File: src/rtl/irq_controller_pkg.sv
// Shared types and defaults for the interrupt scheduler.
// Build option: IRQ_CTRL_EDGE_DETECT_EN selects edge- vs level-sensitive requests.
package irq_controller_pkg;

  localparam int IRQ_COUNT_DEFAULT = 8;
  localparam int IRQ_VECTOR_WIDTH  = 5;
  localparam int IRQ_STATE_COUNT   = 3;

  typedef enum logic [1:0] {
    IRQ_STATE_IDLE     = 2'd0,
    IRQ_STATE_DISPATCH = 2'd1,
    IRQ_STATE_HOLDOFF  = 2'd2
  } irq_state_e;

endpackage

File: src/rtl/irq_controller_priority_encoder.sv
// Fixed-priority encoder: lowest set request index wins.
// Purely combinational; idx is zero when nothing is requested.
module irq_priority_encoder #(
  parameter int IRQ_COUNT    = 8,
  parameter int VECTOR_WIDTH = 5
) (
  input  logic [IRQ_COUNT-1:0]    req,
  output logic [VECTOR_WIDTH-1:0] idx,
  output logic                    valid
);

  always_comb begin
    idx   = '0;
    valid = 1'b0;
    for (int k = IRQ_COUNT - 1; k >= 0; k--) begin
      if (req[k]) begin
        idx   = VECTOR_WIDTH'(k);
        valid = 1'b1;
      end
    end
  end

endmodule

File: src/rtl/irq_controller.sv
// Interrupt scheduler: pending latch, priority pick, boundary dispatch.
// Build option: IRQ_CTRL_EDGE_DETECT_EN makes requests rising-edge triggered.
module irq_controller
  import irq_controller_pkg::*;
#(
  parameter int IRQ_COUNT    = IRQ_COUNT_DEFAULT,
  parameter int VECTOR_WIDTH = IRQ_VECTOR_WIDTH
) (
  input  logic                    clk,
  input  logic                    reset_n,
  input  logic [IRQ_COUNT-1:0]    irq_in,
  input  logic [IRQ_COUNT-1:0]    pending_clr,
  input  logic                    i_flag,
  input  logic                    insn_done,
  input  logic                    reti_done,
  input  logic                    irq_ack,
  output logic                    irq_take,
  output logic [VECTOR_WIDTH-1:0] irq_vector,
  output logic                    sreg_i_clear,
  output logic                    irq_pending,
  output logic [IRQ_COUNT-1:0]    pending
);

  irq_state_e             state, state_nxt;
  logic [IRQ_COUNT-1:0]   req;
  logic [IRQ_COUNT-1:0]   pend_nxt;
  logic [VECTOR_WIDTH-1:0] win_idx;
  logic                   win_valid;
  logic                   load_vec;

`ifdef IRQ_CTRL_EDGE_DETECT_EN
  logic [IRQ_COUNT-1:0] irq_prev;

  always_ff @(posedge clk or negedge reset_n) begin
    if (!reset_n) irq_prev <= '0;
    else          irq_prev <= irq_in;
  end

  assign req = irq_in & ~irq_prev;
`else
  assign req = irq_in;
`endif

  // A new request beats any clear landing in the same cycle
  always_comb begin
    pend_nxt = pending;
    for (int k = 0; k < IRQ_COUNT; k++) begin
      if (req[k])
        pend_nxt[k] = 1'b1;
      else if (pending_clr[k] ||
               (irq_ack && irq_vector == VECTOR_WIDTH'(k + 1)))
        pend_nxt[k] = 1'b0;
    end
  end

  irq_priority_encoder #(
    .IRQ_COUNT    (IRQ_COUNT),
    .VECTOR_WIDTH (VECTOR_WIDTH)
  ) u_prio (
    .req   (pending),
    .idx   (win_idx),
    .valid (win_valid)
  );

  always_comb begin
    state_nxt = state;
    load_vec  = 1'b0;
    case (state)
      IRQ_STATE_IDLE: begin
        if (insn_done && reti_done) begin
          state_nxt = IRQ_STATE_HOLDOFF;
        end else if (insn_done && i_flag && win_valid) begin
          state_nxt = IRQ_STATE_DISPATCH;
          load_vec  = 1'b1;
        end
      end
      IRQ_STATE_DISPATCH: begin
        if (irq_ack) state_nxt = IRQ_STATE_IDLE;
      end
      IRQ_STATE_HOLDOFF: begin
        if (insn_done && !reti_done) state_nxt = IRQ_STATE_IDLE;
      end
      default: state_nxt = IRQ_STATE_IDLE;
    endcase
  end

  always_ff @(posedge clk or negedge reset_n) begin
    if (!reset_n) begin
      state        <= IRQ_STATE_IDLE;
      pending      <= '0;
      irq_vector   <= '0;
      sreg_i_clear <= 1'b0;
    end else begin
      state        <= state_nxt;
      pending      <= pend_nxt;
      sreg_i_clear <= (state == IRQ_STATE_DISPATCH) && irq_ack;
      if (load_vec) irq_vector <= win_idx + VECTOR_WIDTH'(1);
    end
  end

  assign irq_take    = (state == IRQ_STATE_DISPATCH);
  assign irq_pending = |pending;

endmodule
File: config.mk
export PLATFORM = asap7
export DESIGN_NAME = irq_controller
export DESIGN_NICKNAME = d
export VERILOG_FILES = /design/src/rtl/irq_controller_pkg.sv /design/src/rtl/irq_controller_priority_encoder.sv /design/src/rtl/irq_controller.sv
export SDC_FILE = /design/constraint.sdc
export NUM_CORES = 1
export LEC_CHECK = 0
export ABC_AREA = 0
export BUFFER_PORTS_ARGS = -buffer_cell BUFx2_ASAP7_75t_R
export CAP_MARGIN = 20
export CORE_MARGIN = 1.2
export CORE_UTILIZATION = 50
export CORNER = TC
export CTS_CLUSTER_DIAMETER = 10
export DETAILED_ROUTE_END_ITERATION = 16
export PLACE_DENSITY = 0.85
export SYNTH_ARGS = -nofsm -noshare
export SYNTH_HDL_FRONTEND = slang
export SYNTH_SLANG_ARGS = --single-unit
export TNS_END_PERCENT = 20
File: constraint.sdc
# times in ps, capacitances in fF
create_clock -name clk -period 260 [get_ports clk]
set_clock_uncertainty 5 [all_clocks]
set_input_delay 26 -clock clk [delete_from_list [all_inputs] [get_ports clk]]
set_output_delay 26 -clock clk [all_outputs]
set_load 3 [all_outputs]
File: asap7_excerpts/config.mk
# Excerpt of asap7/config.mk
# The design's config.mk overrides what is set with ?=.
export DONT_USE_CELLS          = *x1p*_ASAP7* *xp*_ASAP7*
export DONT_USE_CELLS          += SDF* ICG*
export PLACE_DENSITY ?= 0.60
export MIN_ROUTING_LAYER       ?= M2
export MIN_CLK_ROUTING_LAYER   ?= M4
export MAX_ROUTING_LAYER       ?= M7
File: asap7_excerpts/tech.lef
# Excerpt of asap7/lef/asap7_tech_1x_201209.lef
LAYER M2
  TYPE ROUTING ;
  DIRECTION HORIZONTAL ;
  WIDTH 0.018 ;
  PITCH 0.045 0.036 ;
END M2
LAYER M3
  TYPE ROUTING ;
  DIRECTION VERTICAL ;
  PITCH 0.036 ;
  WIDTH 0.018 ;
END M3
LAYER M4
  TYPE ROUTING ;
  DIRECTION HORIZONTAL ;
  PITCH 0.048 ;
  WIDTH 0.024 ;
END M4
LAYER M5
  TYPE ROUTING ;
  DIRECTION VERTICAL ;
  PITCH 0.048 ;
  WIDTH 0.024 ;
END M5
LAYER M6
  TYPE ROUTING ;
  DIRECTION HORIZONTAL ;
  PITCH 0.064 ;
  WIDTH 0.032 ;
END M6
LAYER M7
  TYPE ROUTING ;
  DIRECTION VERTICAL ;
  PITCH 0.064 ;
  WIDTH 0.032 ;
  TYPE ROUTING ;
  DIRECTION VERTICAL ;
END M7
# Excerpt of asap7/lef/asap7sc7p5t_28_R_1x_220121a.lef
SITE asap7sc7p5t
  CLASS CORE ;
  SIZE 0.054 BY 0.270 ;
END asap7sc7p5t
File: asap7_excerpts/setRC.tcl
# Excerpt of asap7/setRC.tcl
# kohm/um and fF/um, for estimates until the routed wires are extracted.
set_layer_rc -layer M2 -resistance 4.62311E-02 -capacitance 1.84542E-01
set_layer_rc -layer M3 -resistance 3.63251E-02 -capacitance 1.53955E-01
set_layer_rc -layer M4 -resistance 2.03083E-02 -capacitance 1.89434E-01
set_layer_rc -layer M5 -resistance 1.93005E-02 -capacitance 1.71593E-01
set_layer_rc -layer M6 -resistance 1.18619E-02 -capacitance 1.76146E-01
set_layer_rc -layer M7 -resistance 1.25311E-02 -capacitance 1.47030E-01
set_wire_rc -signal -resistance 3.23151E-02 -capacitance 1.73323E-01
set_wire_rc -clock -resistance 5.13971E-02 -capacitance 1.44549E-01
File: asap7_excerpts/cells.lib
/* Parts of the Liberty data used for synthesis and timing (excerpt, values as in the source). It
   holds, for a selection of cell families, the type with the most instances after synthesis (run
   1). It also covers part of the worst setup path after layout (run 1). Some of that path's arcs
   have their delay table, with only the index points near the path's slews and loads. All files
   have the units and conditions of the first. Other cells, attributes and tables are omitted. */
/* asap7/lib/NLDM/asap7sc7p5t_AO_RVT_TT_nldm_211120.lib.gz */
library (asap7sc7p5t_AO_RVT_TT_nldm_211120) {
  delay_model : table_lookup;
  capacitive_load_unit (1,ff);
  leakage_power_unit : "1pW";
  time_unit : "1ps";
  voltage_unit : "1V";
  nom_temperature : 25;
  nom_voltage : 0.7;
  operating_conditions (PVT_0P7V_25C) {
    process : 1;
    temperature : 25;
    voltage : 0.7;
  }
  cell (AO21x1_ASAP7_75t_R) {
    area : 0.08748;
    leakage_power () {
      value : 121.333;
    }
    pin (Y) {
      direction : output;
      function : "(A1 * A2) + (B)";
    }
    pin (A1) {
      direction : input;
      capacitance : 0.556025;
    }
    pin (A2) {
      direction : input;
      capacitance : 0.57002;
    }
    pin (B) {
      direction : input;
      capacitance : 0.570737;
    }
  }
}
/* asap7/lib/NLDM/asap7sc7p5t_INVBUF_RVT_TT_nldm_220122.lib.gz */
library (asap7sc7p5t_INVBUF_RVT_TT_nldm_211120) {
  lu_table_template (delay_template_7x7_x1) {
    variable_1 : input_net_transition;
    variable_2 : total_output_net_capacitance;
  }
  cell (BUFx2_ASAP7_75t_R) {
    area : 0.0729;
    pin (Y) {
      direction : output;
      function : "A";
      timing () {
        related_pin : "A";
        timing_sense : positive_unate;
        timing_type : combinational;
        cell_fall (delay_template_7x7_x1) {
          index_1 ("10, 20");
          index_2 ("1.44, 2.88, 5.76, 11.52");
          values ( \
            "20.1543, 23.2247, 28.4881, 38.1668", \
            "23.8343, 26.8191, 32.0155, 41.7962" \
          );
        }
      }
    }
    pin (A) {
      direction : input;
      capacitance : 0.534279;
    }
  }
  cell (INVx1_ASAP7_75t_R) {
    area : 0.04374;
    leakage_power () {
      value : 51.1588;
    }
    pin (Y) {
      direction : output;
      function : "!A";
    }
    pin (A) {
      direction : input;
      capacitance : 0.619928;
    }
  }
}
/* asap7/lib/NLDM/asap7sc7p5t_SEQ_RVT_TT_nldm_220123.lib */
library (asap7sc7p5t_SEQ_RVT_TT_nldm_220123) {
  lu_table_template (delay_template_7x7) {
    variable_1 : input_net_transition;
    variable_2 : total_output_net_capacitance;
  }
  cell (DFFASRHQNx1_ASAP7_75t_R) {
    area : 0.37908;
    leakage_power () {
      value : 288.555;
    }
    pin (QN) {
      direction : output;
      function : "IQN";
      timing () {
        related_pin : "CLK";
        timing_sense : non_unate;
        timing_type : rising_edge;
        cell_rise (delay_template_7x7) {
          index_1 ("20, 40, 80");
          index_2 ("2.88, 5.76, 11.52");
          values ( \
            "70.0939, 84.197, 108.496", \
            "75.668, 89.7751, 114.05", \
            "83.5705, 97.6775, 121.97" \
          );
        }
      }
    }
    pin (CLK) {
      direction : input;
      capacitance : 0.462899;
    }
    pin (D) {
      direction : input;
      capacitance : 0.561679;
    }
    pin (RESETN) {
      direction : input;
      capacitance : 0.73979;
    }
    pin (SETN) {
      direction : input;
      capacitance : 1.07945;
    }
    ff (IQN,IQNN) {
      clear : "!SETN";
      clocked_on : "CLK";
      next_state : "!D";
      preset : "!RESETN";
    }
  }
}
/* asap7/lib/NLDM/asap7sc7p5t_SIMPLE_RVT_TT_nldm_211120.lib.gz */
library (asap7sc7p5t_SIMPLE_RVT_TT_nldm_211120) {
  lu_table_template (delay_template_7x7_x1) {
    variable_1 : input_net_transition;
    variable_2 : total_output_net_capacitance;
  }
  cell (NAND2x2_ASAP7_75t_R) {
    area : 0.1458;
    pin (Y) {
      direction : output;
      function : "(!A) + (!B)";
      timing () {
        related_pin : "B";
        timing_sense : negative_unate;
        timing_type : combinational;
        cell_fall (delay_template_7x7_x1) {
          index_1 ("40, 80");
          index_2 ("1.44, 2.88");
          values ( \
            "13.0418, 17.0663", \
            "16.1875, 21.5632" \
          );
        }
      }
    }
    pin (A) {
      direction : input;
      capacitance : 1.92205;
    }
    pin (B) {
      direction : input;
      capacitance : 2.03952;
    }
  }
  cell (OR5x2_ASAP7_75t_R) {
    area : 0.13122;
    pin (Y) {
      direction : output;
      function : "(A) + (B) + (C) + (D) + (E)";
      timing () {
        related_pin : "E";
        timing_sense : positive_unate;
        timing_type : combinational;
        cell_fall (delay_template_7x7_x1) {
          index_1 ("10, 20");
          index_2 ("1.44, 2.88");
          values ( \
            "56.8366, 62.0342", \
            "58.7407, 63.9458" \
          );
        }
      }
    }
    pin (A) {
      direction : input;
      capacitance : 0.517105;
    }
    pin (B) {
      direction : input;
      capacitance : 0.469478;
    }
    pin (C) {
      direction : input;
      capacitance : 0.467634;
    }
    pin (D) {
      direction : input;
      capacitance : 0.469152;
    }
    pin (E) {
      direction : input;
      capacitance : 0.506193;
    }
  }
}
**After elaboration in Yosys (flattened, before gate mapping)**

Index checks and enable logic that the tools add are counted.

- Mux-type cells: 40
- Reduce and logical (&&, ||, !) cells: 33
- Add/sub/neg operators: 1
- Eq/ne operators: 13

Operator list:

| operator | count |
|---|---|
| $mux 1 | 27 |
| $mux 3 | 8 |
| $eq 5x3->1 const B | 4 |
| $reduce_bool 2->1 | 8 |
| $logic_and 1x1->1 | 13 |
| $eq 5x2->1 const B | 2 |
| $logic_or 1x1->1 | 8 |
| $mux 2 | 4 |
| $reduce_or 8->1 | 1 |
| $pmux 2 s3 | 1 |
| $add 5x1->5 const B | 1 |
| $eq 5x1->1 const B | 1 |
| $eq 5x4->1 const B | 1 |
| $ne 2x2->1 const B | 2 |
| $ne 3x3->1 const B | 1 |
| $reduce_and 3->1 | 1 |
| $eq 2x1->1 const B | 1 |
| $eq 2x2->1 const B | 1 |
| $logic_not 2->1 | 1 |
| $logic_not 1->1 | 1 |

- Word-level logic and storage cells: 98
- Output and inout port bits: 16
- Bits in registers: 16
- Input port bits: 22

**Longest topological paths before layout**

Gate-level depths: netlist (run 1).

- Word-level depth: 12
- Gate-level depth with buffers: 5
- Mapped depth without buffers: 4

**By module**

Synthesis (run 1) repeated with hierarchy kept, for this count alone.

- Cell total of the unflattened synthesis: 112
- Area, all modules: 15.149 um^2

Modules (own cells, without submodules):

| module | cells an instance | area an instance (um^2) | instances |
|---|---|---|---|
| irq_controller | 92 | 13.530 | 1 |
| irq_priority_encoder | 20 | 1.618 | 1 |

**Worst setup path before layout (run 1)**

No wires, ideal clock.

- Kind: reg-to-reg
- Start point: register pending[2]
- End point: register irq_vector[2]
- Library setup time: 19.0 ps
- Clock period less this slack: 238.1 ps
- Cell stages (with the launch flop): 6
- Arrival time: 214.1 ps
- Slack: 21.9 ps
- Cells stage by stage: DFFASRHQNx1 > NAND2x2 > OR5x1 > BUFx6f > NAND2x2 > OA31x2

- Cells in the longest elaborated chain, start to end: 7
- Elaborated cells between the ends (all ways): 11

RTL lines:

| what | RTL line | source |
|---|---|---|
| from (decl) | irq_controller.sv:21 | `output logic [IRQ_COUNT-1:0] pending` |
| from (signal assigned) | irq_controller.sv:95 | `pending <= pend_nxt;` |
| branches (longest 7 deep; another with $add 5x1->5) | -- |  |
| to (signal assigned) | irq_controller.sv:97 | `if (load_vec) irq_vector <= win_idx + VECTOR_WIDTH'(1);` |
| to (decl) | irq_controller.sv:18 | `output logic [VECTOR_WIDTH-1:0] irq_vector,` |

Several ways; the timed one is not identified.
A chain may end at the register's enable or synchronous reset.

**Worst setup path in the final report (run 1)**

- Start point: register pending[2]
- End point: output irq_pending

- Cells in the longest elaborated chain, start to end: 1

RTL lines:

| what | RTL line | source |
|---|---|---|
| $reduce_or 8->1 | irq_controller.sv:102 | `assign irq_pending = \|pending;` |
| to (decl) | irq_controller.sv:20 | `output logic irq_pending,` |

Every way passes these cells.

**Use of the excerpt's cells after synthesis (run 1)**

Instances and area:

| cell | count | area of all instances (um^2) |
|---|---|---|
| DFFASRHQNx1 | 15 | 5.686 |
| INVx1 | 15 | 0.656 |
| AO21x1 | 11 | 0.962 |
| NAND2x2 | 2 | 0.292 |
| BUFx2 | 2 | 0.146 |
| types not in the excerpt (25) | 56 | 5.890 |
| total | 101 | 13.632 |

**Worst setup path after layout (run 1), arc by arc**

Extracted parasitics: loads include the wires, and delays are computed at the effective capacitance, not at the whole load.

- Kind: reg-to-output
- Clock arrival at the launching flip-flop: 43.6 ps

Arc by arc:

| cell | pins | edges | input wire delay (ps) | input slew (ps) | load (fF) | cell delay (ps) |
|---|---|---|---|---|---|---|
| DFFASRHQNx1 | CLK -> QN | rise -> rise | 0.0 | 28.3 | 2.99 | 72.8 |
| NAND2x2 | B -> Y | rise -> fall | 0.3 | 40.7 | 2.70 | 16.6 |
| OR5x2 | E -> Y | fall -> fall | 0.1 | 19.3 | 1.46 | 58.7 |
| BUFx2 | A -> Y | fall -> fall | 0.1 | 19.5 | 3.44 | 27.4 |

- Arrival time: 220.2 ps
- Data required time: 229.0 ps
- Slack: 8.8 ps

==> flow_summary.html, run 1 <==
<table>
<tr><th>Metric</th><th>Value</th></tr>
<tr><th colspan="2">Detailed routing</th></tr>
<tr><td>Detailed-routed wire length on M4</td><td>37 um</td></tr>
<tr><td>Initial DRC Count</td><td>31</td></tr>
<tr><td>ANT nets after route</td><td>0</td></tr>
<tr><td>Routed length on M3</td><td>175 um</td></tr>
<tr><td>Per-cell via count in the routed design</td><td>5.64</td></tr>
<tr><td>Router iterations before antenna repair</td><td>2</td></tr>
<tr><td>Drc violations</td><td>0</td></tr>
<tr><td>Average wire length per cell after detail routing</td><td>1.63 um</td></tr>
<tr><td>M2 Routed Length</td><td>111 um</td></tr>
<tr><td>Total Wirelength</td><td>343 um</td></tr>
<tr><td>Vias post-DR</td><td>1190</td></tr>
<tr><th colspan="2">Clock network</th></tr>
<tr><td>Clk root buf</td><td>BUFx2_ASAP7_75t_R</td></tr>
<tr><td>Clk Latency, worst-skew pair</td><td>44 ps</td></tr>
<tr><td>Number of clock buffers inserted by TritonCTS</td><td>3</td></tr>
<tr><td>Clock-pin slew of the registers on the worst-case setup and hold paths</td><td>28 ps</td></tr>
<tr><td>Clk buf depth</td><td>2</td></tr>
<tr><td>H-Tree Depth</td><td>1</td></tr>
<tr><td>Clock sink total</td><td>15</td></tr>
<tr><td>CTS tree</td><td>built</td></tr>
<tr><th colspan="2">Global route</th></tr>
<tr><td>M2 track utilization from global routing</td><td>14.5%</td></tr>
<tr><td>Leftover overflow at the end of global routing</td><td>0</td></tr>
<tr><td>Busiest grt layer</td><td>M3</td></tr>
<tr><td>Global-route wire length before repair</td><td>563 um</td></tr>
<tr><td>All-layer global routing usage</td><td>7.64%</td></tr>
<tr><td>Fraction of M3 tracks used by global routing</td><td>16.5%</td></tr>
<tr><td>Largest net degree at the start of global routing</td><td>16</td></tr>
<tr><td>Number of global-route vias before repair</td><td>1245</td></tr>
<tr><td>M4 routing resource usage after global routing</td><td>3.18%</td></tr>
<tr><th colspan="2">STA</th></tr>
<tr><td>Number of endpoints with negative hold slack in the final report</td><td>0</td></tr>
<tr><td>Total of endpoints with negative setup slack in the final report</td><td>0</td></tr>
<tr><td>Final Cycle Share</td><td>96.6%</td></tr>
<tr><td>Maximum clock rate</td><td>3.98 GHz</td></tr>
<tr><td>Final critical path time including I/O delays and setup</td><td>251 ps</td></tr>
<tr><td>Headroom to the max-slew limit</td><td>76.2%</td></tr>
<tr><td>Setup repair after global routing missed its margin</td><td>no</td></tr>
<tr><td>Transition time at the pin with the least slew margin</td><td>76.2 ps</td></tr>
<tr><td>Final number of max-transition violations</td><td>0</td></tr>
<tr><td>TNS Setup</td><td>0 ps</td></tr>
<tr><th colspan="2">Floorplanning</th></tr>
<tr><td>Die outline height</td><td>7.62 um</td></tr>
<tr><td>Effective utilization at floorplan</td><td>54.7%</td></tr>
<tr><td>Die Area</td><td>58.1 sq um</td></tr>
<tr><td>Row count</td><td>18</td></tr>
<tr><td>Number of ports placed on the die boundary</td><td>38</td></tr>
<tr><td>Core Box Area</td><td>24.9 sq um</td></tr>
<tr><td>Die width</td><td>7.62 um</td></tr>
<tr><th colspan="2">Critical path</th></tr>
<tr><td>Crit Reg-Reg Startpoint</td><td>pending[2]</td></tr>
<tr><td>Required time of the critical path</td><td>229 ps</td></tr>
<tr><td>End of the worst register-to-register path</td><td>irq_vector[2]</td></tr>
<tr><td>Critical path capture point type</td><td>output pin</td></tr>
<tr><td>Critical path class</td><td>reg2out</td></tr>
<tr><td>Critical Path Fanout Max</td><td>3</td></tr>
<tr><td>Register-to-register path setup slack</td><td>12 ps</td></tr>
<tr><td>Register-to-Register Path Depth</td><td>5</td></tr>
<tr><td>Sort of element at the start of the critical path</td><td>register</td></tr>
<tr><td>Data arrival time of the critical path</td><td>220 ps</td></tr>
<tr><th colspan="2">Outcome</th></tr>
<tr><td>Status</td><td>complete, no violations</td></tr>
<tr><th colspan="2">Synthesis</th></tr>
<tr><td>Count of unique library cells instantiated by Yosys</td><td>30</td></tr>
<tr><td>Post-synthesis cell type with the largest combined area</td><td>DFFASRHQNx1_ASAP7_75t_R</td></tr>
<tr><td>Synth top area cells</td><td>DFFASRHQNx1_ASAP7_75t_R (42%), AO21x1_ASAP7_75t_R (7.1%), NAND2x1_ASAP7_75t_R (5.8%), INVx1_ASAP7_75t_R (4.8%), NOR2x1_ASAP7_75t_R (4.5%)</td></tr>
<tr><td>Cell count after synthesis</td><td>101</td></tr>
<tr><td>Yosys warning count</td><td>1</td></tr>
<tr><td>Area share of the largest cell type after synthesis</td><td>41.7%</td></tr>
<tr><td>Count of state elements after synthesis</td><td>15</td></tr>
<tr><td>Async S/R FF share, synth</td><td>100%</td></tr>
<tr><td>Portion of the post-synthesis area used by sequential elements</td><td>41.7%</td></tr>
<tr><td>Post-Syn Area per Cell</td><td>0.135 sq um</td></tr>
<tr><td>Most used flip-flop cell after synthesis</td><td>DFFASRHQNx1_ASAP7_75t_R</td></tr>
<tr><td>Synthesized cell area</td><td>13.6 sq um</td></tr>
<tr><th colspan="2">Worst hold path</th></tr>
<tr><td>Hold EP</td><td>sreg_i_clear</td></tr>
<tr><td>Hold WC Path Type</td><td>in2reg</td></tr>
<tr><td>WHS Path Cells</td><td>2</td></tr>
<tr><td>Startpoint of the most critical hold path</td><td>irq_ack</td></tr>
<tr><th colspan="2">Power</th></tr>
<tr><td>Pwr/cell area</td><td>9770 mW/mm^2</td></tr>
<tr><td>Power after layout</td><td>0.194 mW</td></tr>
<tr><td>Peak supply drop</td><td>4570 uV</td></tr>
<tr><td>Static leakage</td><td>14.2 nW</td></tr>
<tr><th colspan="2">Job</th></tr>
<tr><td>Max-cap violations</td><td>0</td></tr>
<tr><th colspan="2">Place</th></tr>
<tr><td>Final HPWL from detailed placement</td><td>271 um</td></tr>
<tr><td>Number of buffers inserted by port buffering</td><td>36</td></tr>
<tr><td>Routability-driven placement congestion ratio</td><td>0.493</td></tr>
<tr><th colspan="2">Layout</th></tr>
<tr><td>Share of post-route cells with drive strength above 1</td><td>48.6%</td></tr>
<tr><td>Total inserted antenna cells</td><td>0</td></tr>
<tr><td>Post-layout nets</td><td>198</td></tr>
<tr><td>Area added between synthesis and finish</td><td>45.8%</td></tr>
</table>
## placed cells by master (no fill, tap or decap), drive strengths merged, types with 2 or more instances in the layout
cell	n
NAND2	11
OR3	7
INV	18
AND4	2
TIEHI	15
OA31	2
AOI21	2
AND5	3
AND3	3
AO21	12
OA21	3
NOR2	7
BUF	63
DFFASRHQN	15
AND2	4
OR4	2
## worst max path at each step
stage                     from             to  cells after the start
finish              pending[2]    irq_pending                      3
global route        pending[2]    irq_pending                      3
CTS                 pending[2]    irq_pending                      3
detailed placement  pending[2]  irq_vector[2]                      4
global placement    pending[2]  irq_vector[2]                      4
floorplan           pending[2]  irq_vector[2]                      5
## cell usage after synthesis (2+ instances only)
| library cell | n |
|---|---|
| INVx2_ASAP7_75t_R | 3 |
| BUFx2_ASAP7_75t_R | 2 |
| OR3x1_ASAP7_75t_R | 7 |
| NAND2x1_ASAP7_75t_R | 9 |
| AOI21x1_ASAP7_75t_R | 2 |
| OR4x1_ASAP7_75t_R | 2 |
| NAND2x2_ASAP7_75t_R | 2 |
| AND3x1_ASAP7_75t_R | 2 |
| AND2x2_ASAP7_75t_R | 3 |
| OA31x2_ASAP7_75t_R | 2 |
| DFFASRHQNx1_ASAP7_75t_R | 15 |
| INVx1_ASAP7_75t_R | 15 |
| AND5x1_ASAP7_75t_R | 2 |
| AO21x1_ASAP7_75t_R | 11 |
| NOR2x1_ASAP7_75t_R | 7 |
| OA21x2_ASAP7_75t_R | 3 |
## final cells by class
| class | instances | area [sq um] |
|---|---|---|
| fillers | 134 | 5.06 |
| tie cells | 16 | 0.700 |
| flip-flops and latches | 15 | 5.69 |
| inverters | 18 | 0.831 |
| clock buffers | 4 | 0.423 |
| repair buffers | 59 | 4.43 |
| multi-input cells | 63 | 6.75 |
| well taps | 36 | 1.05 |
## per-layer routing
layer	share of wire, %	vias up
M5	5.5	0
M1	-	470
M2	32	614
M7	0	-
M6	0	0
M3	51	84
M4	11	22
## logic make-up after synthesis
logic type | count (synthesis) | synth area share (%)
AO/OA/AOI/OAI | 23 | 19.7
buffers and inverters | 21 | 8.24
flip-flops | 15 | 41.7
other | 2 | 0.642
AND/OR/NAND/NOR | 40 | 29.7
## power by group
part           internal (mW)  leakage (nW)  switching, mW  total [mW]
sequential            0.0638          2.66         0.0110      0.0748
clock                 0.0279         0.512         0.0225      0.0505
combinational         0.0331          11.1         0.0358      0.0689
total                  0.125          14.2         0.0693       0.194
## sequential cells by signal, indices dropped and copies added, names as in the netlist
| name | cells |
|---|---|
| pending | 8 |
| irq_vector | 4 |
| state | 2 |
| sreg_i_clear | 1 |
## timing repair
action | CTS | global route
hold endpoints to repair | 23 | 0
setup buffers | 1 | 0
endpoints found under the setup margin | 1 | 0
gates resized for setup | 1 | 0
hold buffers | 14 | 0
## stage by stage
stage	utilization, %	hold slack, ps	worst slack, ps	cell area [sq um]	instances
finish	79.7	0.618	8.81	19.9	211
global route	79.7	0.0527	3.88	19.9	211
CTS	79.7	0.242	10.3	19.9	211
global placement	73.5	29.8	26.4	18.3	192
floorplan	-	-0.163	21.9	14.2	115
detailed placement	73.5	30.1	17.8	18.3	192
## worst max-delay path, cell delays in order, from the launching register on
cell and delay [ps]:
DFFASRHQNx1_ASAP7_75t_R 73, NAND2x2_ASAP7_75t_R 17, OR5x2_ASAP7_75t_R 59, BUFx2_ASAP7_75t_R 27
Power figures use the tool's default switching activity.
==> run 2: changes to the inputs <==
--- a/config.mk
+++ b/config.mk
@@ -14,6 +14,8 @@
 export CTS_CLUSTER_DIAMETER = 10
 export DETAILED_ROUTE_END_ITERATION = 16
 export PLACE_DENSITY = 0.85
+export RECOVER_POWER = 100
+export SLEW_MARGIN = 15
 export SYNTH_ARGS = -nofsm -noshare
 export SYNTH_HDL_FRONTEND = slang
 export SYNTH_SLANG_ARGS = --single-unit
==> run 2 against run 1 <==
Net effect: routed wire length is the same; cell count is the same; non-clock buffer count is the same; sequential power shrank 0.7%; global-route usage is the same.
==> flow_summary.html, run 2 (synthesized netlist as in run 1, its figures left out) <==
<table>
<tr><th>Metric</th><th>Value</th></tr>
<tr><th colspan="2">Outcome</th></tr>
<tr><td>Status</td><td>complete, no violations (unchanged)</td></tr>
<tr><th colspan="2">Detailed routing</th></tr>
<tr><td>Per-cell via count in the routed design</td><td>5.68 (was 5.64)</td></tr>
<tr><td>Router iterations before antenna repair</td><td>2 (unchanged)</td></tr>
<tr><td>Routed length on M3</td><td>174 um (was 175 um)</td></tr>
<tr><td>Drc violations</td><td>0 (unchanged)</td></tr>
<tr><td>Total Wirelength</td><td>343 um (unchanged)</td></tr>
<tr><td>M2 Routed Length</td><td>108 um (was 111 um)</td></tr>
<tr><td>Detailed-routed wire length on M4</td><td>40 um (was 37 um)</td></tr>
<tr><td>Average wire length per cell after detail routing</td><td>1.63 um (unchanged)</td></tr>
<tr><td>Vias post-DR</td><td>1199 (was 1190)</td></tr>
<tr><td>Initial DRC Count</td><td>30 (was 31)</td></tr>
<tr><td>Top Metal Used</td><td>M5 (unchanged)</td></tr>
<tr><td>ANT nets after route</td><td>0 (unchanged)</td></tr>
<tr><th colspan="2">Floorplanning</th></tr>
<tr><td>Die outline height</td><td>7.62 um (unchanged)</td></tr>
<tr><td>Number of ports placed on the die boundary</td><td>38 (unchanged)</td></tr>
<tr><td>Die Area</td><td>58.1 sq um (unchanged)</td></tr>
<tr><td>Effective utilization at floorplan</td><td>54.7% (unchanged)</td></tr>
<tr><td>Core Box Area</td><td>24.9 sq um (unchanged)</td></tr>
<tr><td>Die width</td><td>7.62 um (unchanged)</td></tr>
<tr><td>Row count</td><td>18 (unchanged)</td></tr>
<tr><th colspan="2">STA</th></tr>
<tr><td>Setup ws final</td><td>6.93 ps (was 8.81 ps)</td></tr>
<tr><td>Total of endpoints with negative setup slack in the final report</td><td>0 (unchanged)</td></tr>
<tr><td>Final Cycle Share</td><td>97.3% (was 96.6%)</td></tr>
<tr><td>TNS Setup</td><td>0 ps (unchanged)</td></tr>
<tr><td>Maximum clock rate</td><td>3.95 GHz (was 3.98 GHz)</td></tr>
<tr><td>Headroom to the max-slew limit</td><td>76.0% (was 76.2%)</td></tr>
<tr><td>Setup repair after global routing missed its margin</td><td>no (unchanged)</td></tr>
<tr><td>Final number of max-transition violations</td><td>0 (unchanged)</td></tr>
<tr><td>Transition time at the pin with the least slew margin</td><td>76.7 ps (was 76.2 ps)</td></tr>
<tr><td>Number of endpoints with negative hold slack in the final report</td><td>0 (unchanged)</td></tr>
<tr><td>Final critical path time including I/O delays and setup</td><td>253 ps (was 251 ps)</td></tr>
<tr><th colspan="2">Clock network</th></tr>
<tr><td>Clk Latency, worst-skew pair</td><td>44 ps (about the same)</td></tr>
<tr><td>H-Tree Depth</td><td>1 (unchanged)</td></tr>
<tr><td>Clock-pin slew of the registers on the worst-case setup and hold paths</td><td>28 ps (about the same)</td></tr>
<tr><td>Number of clock buffers inserted by TritonCTS</td><td>3 (unchanged)</td></tr>
<tr><td>Clk buf depth</td><td>2 (unchanged)</td></tr>
<tr><td>Clock sink total</td><td>15 (unchanged)</td></tr>
<tr><td>CTS tree</td><td>built (unchanged)</td></tr>
<tr><td>Clk root buf</td><td>BUFx2_ASAP7_75t_R (unchanged)</td></tr>
<tr><th colspan="2">Power</th></tr>
<tr><td>Reg power frac</td><td>38.6% (was 38.5%)</td></tr>
<tr><td>Proportion of power drawn by the clock network</td><td>26.2% (was 26.0%)</td></tr>
<tr><td>Static leakage</td><td>13.9 nW (was 14.2 nW)</td></tr>
<tr><td>Peak supply drop</td><td>4510 uV (was 4570 uV)</td></tr>
<tr><td>Switching component of the power</td><td>0.0689 mW (was 0.0693 mW)</td></tr>
<tr><td>Switching part of the total</td><td>35.7% (about the same)</td></tr>
<tr><td>Internal power of the cells</td><td>0.124 mW (was 0.125 mW)</td></tr>
<tr><td>Pwr/cell area</td><td>9760 mW/mm^2 (was 9770 mW/mm^2)</td></tr>
<tr><td>Combinational share of power</td><td>35.2% (was 35.5%)</td></tr>
<tr><th colspan="2">Critical path</th></tr>
<tr><td>Critical path class</td><td>reg2reg (was reg2out)</td></tr>
<tr><td>Critical path capture point type</td><td>register (was output pin)</td></tr>
<tr><td>Crit path launch</td><td>pending[2] (unchanged)</td></tr>
<tr><td>Critical Path Fanout Max</td><td>5 (was 3)</td></tr>
<tr><td>Crit Reg-Reg Startpoint</td><td>pending[2] (unchanged)</td></tr>
<tr><td>Required time of the critical path</td><td>282 ps (was 229 ps)</td></tr>
<tr><td>Data arrival time of the critical path</td><td>275 ps (was 220 ps)</td></tr>
<tr><td>Sort of element at the start of the critical path</td><td>register (unchanged)</td></tr>
<tr><th colspan="2">Layout</th></tr>
<tr><td>Footprint of the multi-input gates</td><td>6.75 sq um (unchanged)</td></tr>
<tr><td>Area taken by flip-flops and latches</td><td>5.69 sq um (unchanged)</td></tr>
<tr><td>Area added between synthesis and finish</td><td>44.8% (was 45.8%)</td></tr>
<tr><td>Most common cell after layout, fill and taps aside</td><td>BUFx2_ASAP7_75t_R (unchanged)</td></tr>
<tr><td>Commonest cells after routing, fill and taps aside</td><td>BUFx2_ASAP7_75t_R (60), INVx1_ASAP7_75t_R (17), DFFASRHQNx1_ASAP7_75t_R (15), TIEHIx1_ASAP7_75t_R (15), AO21x1_ASAP7_75t_R (11) (was BUFx2_ASAP7_75t_R (53), INVx1_ASAP7_75t_R (15), DFFASRHQNx1_ASAP7_75t_R (15), TIEHIx1_ASAP7_75t_R (15), AO21x1_ASAP7_75t_R (11))</td></tr>
<tr><td>Post-layout nets</td><td>198 (unchanged)</td></tr>
<tr><td>Largest regs</td><td>pending x8, irq_vector x4, state x2 (unchanged)</td></tr>
<tr><td>Post-route cell area</td><td>19.7 sq um (was 19.9 sq um)</td></tr>
<tr><td>Total inserted antenna cells</td><td>0 (unchanged)</td></tr>
<tr><td>Fill cell instance count of the final layout</td><td>141 (was 134)</td></tr>
<tr><td>Share of post-route cells with drive strength above 1</td><td>47.4% (was 48.6%)</td></tr>
<tr><td>Max FFs per register</td><td>8 (unchanged)</td></tr>
<tr><td>Register with the most flip-flops</td><td>pending (unchanged)</td></tr>
<tr><th colspan="2">Place</th></tr>
<tr><td>Post-place instance area</td><td>18.3 sq um (unchanged)</td></tr>
<tr><td>Number of buffers inserted by port buffering</td><td>36 (unchanged)</td></tr>
<tr><td>Worst slack at placement</td><td>17.8 ps (unchanged)</td></tr>
<tr><td>Routability-driven placement congestion ratio</td><td>0.493 (unchanged)</td></tr>
<tr><td>Final HPWL from detailed placement</td><td>271 um (unchanged)</td></tr>
<tr><th colspan="2">Global route</th></tr>
<tr><td>Largest net degree at the start of global routing</td><td>16 (unchanged)</td></tr>
<tr><td>Number of global-route vias before repair</td><td>1245 (unchanged)</td></tr>
<tr><td>All-layer global routing usage</td><td>7.64% (unchanged)</td></tr>
<tr><td>Leftover overflow at the end of global routing</td><td>0 (unchanged)</td></tr>
<tr><td>Global-route wire length before repair</td><td>563 um (unchanged)</td></tr>
<tr><th colspan="2">Worst hold path</th></tr>
<tr><td>Startpoint of the most critical hold path</td><td>irq_ack (unchanged)</td></tr>
<tr><td>Hold WC Path Type</td><td>in2reg (unchanged)</td></tr>
<tr><th colspan="2">Job</th></tr>
<tr><td>Max-cap violations</td><td>0 (unchanged)</td></tr>
</table>
run 2: path summary, 6_finish.rpt:
kind,end,slack [ps],cells past startpoint
max in group asynchronous,state[1],219,3
min in group asynchronous,pending[5],8,3
hold / removal,sreg_i_clear,0.3,2
setup / recovery,irq_vector[2],7,5
hold reg to reg,sreg_i_clear,69,2
setup reg to reg,irq_vector[2],7,5
run 2: critical path, cell delays in order, from the launching register on:
cell	delay [ps]
DFFASRHQNx1_ASAP7_75t_R	72
NAND2x2_ASAP7_75t_R	16
OR5x2_ASAP7_75t_R	58
BUFx2_ASAP7_75t_R	31
NAND2x2_ASAP7_75t_R	21
OA31x2_ASAP7_75t_R	32
run 2: final cells by class:
class,count,area share (%)
clock buffer,4,2.14
tie,16,3.55
multi-input combinational,63,34.2
timing repair buffer,59,21.9
inverter,18,4.06
sequential,15,28.8
tap,36,5.32
run 2: metal layers:
layer	up-vias	track usage, %
M7	-	0
M5	0	3.04
M1	470	-
M4	22	3.18
M3	92	16.5
M2	615	14.5
M6	0	0
run 2: stage by stage:
step	instances	hold WS [ps]	total power, mW	util (%)
global placement	192	29.8	0.140	73.5
finish	211	0.347	0.193	79.2
global route	211	0.0527	0.199	79.2
detailed placement	192	30.1	0.141	73.5
floorplan	115	-0.163	0.117	-
CTS	211	0.242	0.194	79.7
run 2: power by group through the flow:
stage / sequential [mW] / clock, mW / combinational (mW)
final: 0.0743 / 0.0505 / 0.0679
after global routing: 0.0752 / 0.0527 / 0.0716
after CTS: 0.0747 / 0.0509 / 0.0685
after detailed placement: 0.0764 / 0 / 0.0644
after global placement: 0.0760 / 0 / 0.0637
after floorplan: 0.0751 / 0 / 0.0421
run 2: what timing repair did:
action | in CTS | in global routing
resized for setup | 1 | 0
hold buffers | 14 | 0
setup endpoints to repair | 1 | 0
endpoints found under the hold margin | 23 | 0
setup buffers | 1 | 0
==> run 3: changes to the inputs <==
--- a/config.mk
+++ b/config.mk
@@ -5,10 +5,10 @@
 export SDC_FILE = /design/constraint.sdc
 export NUM_CORES = 1
 export LEC_CHECK = 0
-export ABC_AREA = 0
+export ABC_AREA = 1
 export BUFFER_PORTS_ARGS = -buffer_cell BUFx2_ASAP7_75t_R
 export CAP_MARGIN = 20
-export CORE_MARGIN = 1.2
+export CORE_MARGIN = 1.5
 export CORE_UTILIZATION = 50
 export CORNER = TC
 export CTS_CLUSTER_DIAMETER = 10
==> run 3 against run 2 <==
Net effect: cell area fell by 2.3%; largest power group is now combinational cells; die area rose by 16%; worst setup slack gained 8.4 ps; clock-buffer cell count did not move; flip-flop and latch count is the same; critical path type unchanged; sequential power up 22%.
==> flow_summary.html, run 3 <==
<table>
<tr><th>Metric</th><th>Value</th></tr>
<tr><th colspan="2">Outcome</th></tr>
<tr><td>Status</td><td>complete, no violations (unchanged)</td></tr>
<tr><th colspan="2">Detailed routing</th></tr>
<tr><td>Vias post-DR</td><td>1161 (was 1199)</td></tr>
<tr><td>Total Wirelength</td><td>327 um (was 343 um)</td></tr>
<tr><td>Routed length on M3</td><td>157 um (was 174 um)</td></tr>
<tr><td>Per-cell via count in the routed design</td><td>5.56 (was 5.68)</td></tr>
<tr><td>Initial DRC Count</td><td>32 (was 30)</td></tr>
<tr><td>Detailed-routed wire length on M4</td><td>34 um (was 40 um)</td></tr>
<tr><td>M2 Routed Length</td><td>104 um (was 108 um)</td></tr>
<tr><td>Router iterations before antenna repair</td><td>2 (unchanged)</td></tr>
<tr><td>Drc violations</td><td>0 (unchanged)</td></tr>
<tr><td>Average wire length per cell after detail routing</td><td>1.56 um (was 1.63 um)</td></tr>
<tr><td>ANT nets after route</td><td>0 (unchanged)</td></tr>
<tr><th colspan="2">Critical path</th></tr>
<tr><td>Crit path max-delay cell type</td><td>DFFASRHQNx1_ASAP7_75t_R (unchanged)</td></tr>
<tr><td>Largest delay share family, worst path</td><td>flip-flops (was simple AND/OR/NAND/NOR gates)</td></tr>
<tr><td>Required time of the critical path</td><td>281 ps (was 282 ps)</td></tr>
<tr><td>Sort of element at the start of the critical path</td><td>register (unchanged)</td></tr>
<tr><td>Most frequent CP cell</td><td>OAI21x1_ASAP7_75t_R (was NAND2x2_ASAP7_75t_R)</td></tr>
<tr><td>Critical path capture point type</td><td>register (unchanged)</td></tr>
<tr><td>Biggest cell delay along the critical path</td><td>80 ps (was 72 ps)</td></tr>
<tr><td>Bufs and invs on worst path</td><td>0 (was 1)</td></tr>
<tr><td>Data arrival time of the critical path</td><td>266 ps (was 275 ps)</td></tr>
<tr><td>Critical Path Fanout Max</td><td>5 (unchanged)</td></tr>
<tr><td>Critical path class</td><td>reg2reg (unchanged)</td></tr>
<tr><td>Crit-path cells</td><td>NAND2x2 -&gt; NOR2x1 -&gt; AO21x2 -&gt; NOR2x2 -&gt; OAI21x1 -&gt; OAI21x1 (was NAND2x2 -&gt; OR5x2 -&gt; BUFx2 -&gt; NAND2x2 -&gt; OA31x2)</td></tr>
<tr><th colspan="2">Place</th></tr>
<tr><td>Post-place instance area</td><td>18.0 sq um (was 18.3 sq um)</td></tr>
<tr><td>Worst slack at placement</td><td>17.4 ps (was 17.8 ps)</td></tr>
<tr><td>Number of buffers inserted by port buffering</td><td>36 (unchanged)</td></tr>
<tr><td>Routability-driven placement congestion ratio</td><td>0.504 (was 0.493)</td></tr>
<tr><td>Final HPWL from detailed placement</td><td>273 um (was 271 um)</td></tr>
<tr><th colspan="2">Synthesis</th></tr>
<tr><td>Post-synthesis cell type with the largest combined area</td><td>DFFASRHQNx1_ASAP7_75t_R (unchanged)</td></tr>
<tr><td>Async S/R FF share, synth</td><td>100% (unchanged)</td></tr>
<tr><td>Post-Syn Area per Cell</td><td>0.134 sq um (was 0.135 sq um)</td></tr>
<tr><td>Dominant cell by count in the synthesized netlist</td><td>INVx1_ASAP7_75t_R</td></tr>
<tr><td>Synth top area cells</td><td>DFFASRHQNx1_ASAP7_75t_R (42%), NOR2x1_ASAP7_75t_R (7.1%), OAI21x1_ASAP7_75t_R (6.8%), AO21x1_ASAP7_75t_R (6.4%), INVx1_ASAP7_75t_R (5.1%) (was DFFASRHQNx1_ASAP7_75t_R (42%), AO21x1_ASAP7_75t_R (7.1%), NAND2x1_ASAP7_75t_R (5.8%), INVx1_ASAP7_75t_R (4.8%), NOR2x1_ASAP7_75t_R (4.5%))</td></tr>
<tr><td>Most used flip-flop cell after synthesis</td><td>DFFASRHQNx1_ASAP7_75t_R (unchanged)</td></tr>
<tr><td>Yosys warning count</td><td>1 (unchanged)</td></tr>
<tr><td>Cell count after synthesis</td><td>102 (was 101)</td></tr>
<tr><td>Portion of the post-synthesis area used by sequential elements</td><td>41.7% (unchanged)</td></tr>
<tr><td>Area share of the largest cell type after synthesis</td><td>41.7% (unchanged)</td></tr>
<tr><td>Top cells by instance count after synthesis</td><td>INVx1_ASAP7_75t_R (16), DFFASRHQNx1_ASAP7_75t_R (15), NOR2x1_ASAP7_75t_R (11) (was DFFASRHQNx1_ASAP7_75t_R (15), INVx1_ASAP7_75t_R (15), AO21x1_ASAP7_75t_R (11))</td></tr>
<tr><td>Count of unique library cells instantiated by Yosys</td><td>22 (was 30)</td></tr>
<tr><td>Count of state elements after synthesis</td><td>15 (unchanged)</td></tr>
<tr><td>Synthesized cell area</td><td>13.6 sq um (unchanged)</td></tr>
<tr><th colspan="2">Clock network</th></tr>
<tr><td>Clock sink total</td><td>15 (unchanged)</td></tr>
<tr><td>Number of clock buffers inserted by TritonCTS</td><td>3 (unchanged)</td></tr>
<tr><td>Number of cells upsized or downsized after cts</td><td>0 (was 1)</td></tr>
<tr><td>H-Tree Depth</td><td>1 (unchanged)</td></tr>
<tr><td>Clk buf depth</td><td>2 (unchanged)</td></tr>
<tr><td>CTS tree</td><td>built (unchanged)</td></tr>
<tr><td>Clock-pin slew of the registers on the worst-case setup and hold paths</td><td>28 ps (about the same)</td></tr>
<tr><td>Post-CTS Hold Buffers</td><td>12 (was 14)</td></tr>
<tr><td>Postcts setup bufs</td><td>0 (was 1)</td></tr>
<tr><td>Clk Latency, worst-skew pair</td><td>45 ps (was 44 ps)</td></tr>
<tr><td>Clk root buf</td><td>BUFx2_ASAP7_75t_R (unchanged)</td></tr>
<tr><th colspan="2">Layout</th></tr>
<tr><td>Fill cell instance count of the final layout</td><td>122 (was 141)</td></tr>
<tr><td>Largest regs</td><td>pending x8, irq_vector x4, state x2 (unchanged)</td></tr>
<tr><td>Area taken by flip-flops and latches</td><td>5.69 sq um (unchanged)</td></tr>
<tr><td>Max FFs per register</td><td>8 (unchanged)</td></tr>
<tr><td>Register with the most flip-flops</td><td>pending (unchanged)</td></tr>
<tr><td>Total inserted antenna cells</td><td>0 (unchanged)</td></tr>
<tr><td>Core Util, Final</td><td>76.6% (was 79.2%)</td></tr>
<tr><td>Commonest cells after routing, fill and taps aside</td><td>BUFx2_ASAP7_75t_R (60), INVx1_ASAP7_75t_R (17), DFFASRHQNx1_ASAP7_75t_R (15), TIEHIx1_ASAP7_75t_R (15), NOR2x1_ASAP7_75t_R (11) (was BUFx2_ASAP7_75t_R (60), INVx1_ASAP7_75t_R (17), DFFASRHQNx1_ASAP7_75t_R (15), TIEHIx1_ASAP7_75t_R (15), AO21x1_ASAP7_75t_R (11))</td></tr>
<tr><td>Share of post-route cells with drive strength above 1</td><td>42.8% (was 47.4%)</td></tr>
<tr><td>Post-layout nets</td><td>196 (was 198)</td></tr>
<tr><td>Post-route cell area</td><td>19.3 sq um (was 19.7 sq um)</td></tr>
<tr><td>Area added between synthesis and finish</td><td>41.5% (was 44.8%)</td></tr>
<tr><td>Most common cell after layout, fill and taps aside</td><td>BUFx2_ASAP7_75t_R (unchanged)</td></tr>
<tr><td>Footprint of the multi-input gates</td><td>6.68 sq um (was 6.75 sq um)</td></tr>
<tr><th colspan="2">STA</th></tr>
<tr><td>Final critical path time including I/O delays and setup</td><td>245 ps (was 253 ps)</td></tr>
<tr><td>Setup ws final</td><td>15.3 ps (was 6.93 ps)</td></tr>
<tr><td>Total of endpoints with negative setup slack in the final report</td><td>0 (unchanged)</td></tr>
<tr><td>Maximum clock rate</td><td>4.09 GHz (was 3.95 GHz)</td></tr>
<tr><td>Worst hold margin</td><td>1.53 ps (was 0.347 ps)</td></tr>
<tr><td>Final number of max-transition violations</td><td>0 (unchanged)</td></tr>
<tr><td>Headroom to the max-slew limit</td><td>79.6% (was 76.0%)</td></tr>
<tr><td>Setup repair after global routing missed its margin</td><td>no (unchanged)</td></tr>
<tr><td>Transition time at the pin with the least slew margin</td><td>65.1 ps (was 76.7 ps)</td></tr>
<tr><td>Number of endpoints with negative hold slack in the final report</td><td>0 (unchanged)</td></tr>
<tr><td>TNS Setup</td><td>0 ps (unchanged)</td></tr>
<tr><td>Final Cycle Share</td><td>94.1% (was 97.3%)</td></tr>
<tr><th colspan="2">Global route</th></tr>
<tr><td>Largest net degree at the start of global routing</td><td>16 (unchanged)</td></tr>
<tr><td>Number of global-route vias before repair</td><td>1117 (was 1245)</td></tr>
<tr><td>Global-route wire length before repair</td><td>522 um (was 563 um)</td></tr>
<tr><td>Leftover overflow at the end of global routing</td><td>0 (unchanged)</td></tr>
<tr><td>All-layer global routing usage</td><td>6.26% (was 7.64%)</td></tr>
<tr><th colspan="2">Power</th></tr>
<tr><td>Pwr/cell area</td><td>12000 mW/mm^2 (was 9760 mW/mm^2)</td></tr>
<tr><td>Reg power frac</td><td>39.2% (was 38.6%)</td></tr>
<tr><td>Peak supply drop</td><td>4270 uV (was 4510 uV)</td></tr>
<tr><td>Combinational share of power</td><td>44.6% (was 35.2%)</td></tr>
<tr><td>Proportion of power drawn by the clock network</td><td>16.2% (was 26.2%)</td></tr>
<tr><td>Switching component of the power</td><td>0.0973 mW (was 0.0689 mW)</td></tr>
<tr><td>Static leakage</td><td>12.6 nW (was 13.9 nW)</td></tr>
<tr><td>Internal power of the cells</td><td>0.134 mW (was 0.124 mW)</td></tr>
<tr><td>Switching part of the total</td><td>42.1% (was 35.7%)</td></tr>
<tr><th colspan="2">Floorplanning</th></tr>
<tr><td>Effective utilization at floorplan</td><td>54.1% (was 54.7%)</td></tr>
<tr><td>Number of ports placed on the die boundary</td><td>38 (unchanged)</td></tr>
<tr><td>Core Box Area</td><td>25.2 sq um (was 24.9 sq um)</td></tr>
<tr><td>Die width</td><td>8.22 um (was 7.62 um)</td></tr>
<tr><td>Row count</td><td>18 (unchanged)</td></tr>
<tr><td>Die Area</td><td>67.6 sq um (was 58.1 sq um)</td></tr>
<tr><td>Die outline height</td><td>8.22 um (was 7.62 um)</td></tr>
<tr><th colspan="2">Worst hold path</th></tr>
<tr><td>Hold WC Path Type</td><td>in2reg (unchanged)</td></tr>
<tr><th colspan="2">Job</th></tr>
<tr><td>Max-cap violations</td><td>0 (unchanged)</td></tr>
</table>
[run 3: cells by family (layout without fill, tap and decap cells)]
logic type / Yosys count / after routing / synth area share [%]
other cells: 2 / 16 / 0.642
simple gates: 38 / 38 / 29.2
compound gates: 26 / 26 / 19.8
buf+inv: 21 / 78 / 8.66
flops: 15 / 15 / 41.7
[run 3: tightest hold or removal path: stages]
cell and delay (ps):
BUFx2_ASAP7_75t_R 14, NOR2x1_ASAP7_75t_R 8, AO21x1_ASAP7_75t_R 19
[run 3: final cells by class]
class                           count  share of cell area, %
Multi-Input combinational cell     64                   34.6
Sequential cell                    15                   29.5
Timing Repair Buffer               56                   21.2
Tap cell                           36                   5.44
Inverter                           18                   4.16
Tie cell                           16                   3.63
Clock buffer                        4                   1.51
[run 3: through the flow]
step                      power, mW  instances
after floorplan               0.162        116
final                         0.231        209
after global placement        0.190        190
after global routing          0.240        209
after CTS                     0.232        206
after detailed placement      0.192        190
[run 3: power by group through the flow]
stage / Sequential [mW] / Combinational (mW) / Clock, mW
2_1_floorplan: 0.0910 / 0.0715 / 0
3_3_place_gp: 0.0918 / 0.0979 / 0
3_5_place_dp: 0.0927 / 0.0995 / 0
4_1_cts: 0.0909 / 0.103 / 0.0378
5_1_grt: 0.0918 / 0.108 / 0.0403
6_report: 0.0906 / 0.103 / 0.0374
[run 3: layer usage]
layer | share of wire, % | up-vias | track usage (%)
M2 | 32 | 597 | 11.5
M5 | 9.5 | 0 | 4.49
M6 | 0 | 0 | 0
M1 | - | 461 | -
M3 | 48 | 77 | 12.2
M7 | 0 | - | 0
M4 | 10 | 26 | 2.72
[run 3: worst paths after layout]
kind	cells after the start	startpoint	to	slack, ps
setup / recovery	6	pending[1]	irq_vector[2]	15
hold / removal	3	pending_clr[6]	pending[6]	2
setup reg to reg	6	pending[1]	irq_vector[2]	15
hold reg to reg	2	pending[2]	pending[2]	79
max in group asynchronous	3	reset_n	sreg_i_clear	219
min in group asynchronous	3	reset_n	irq_vector[0]	8
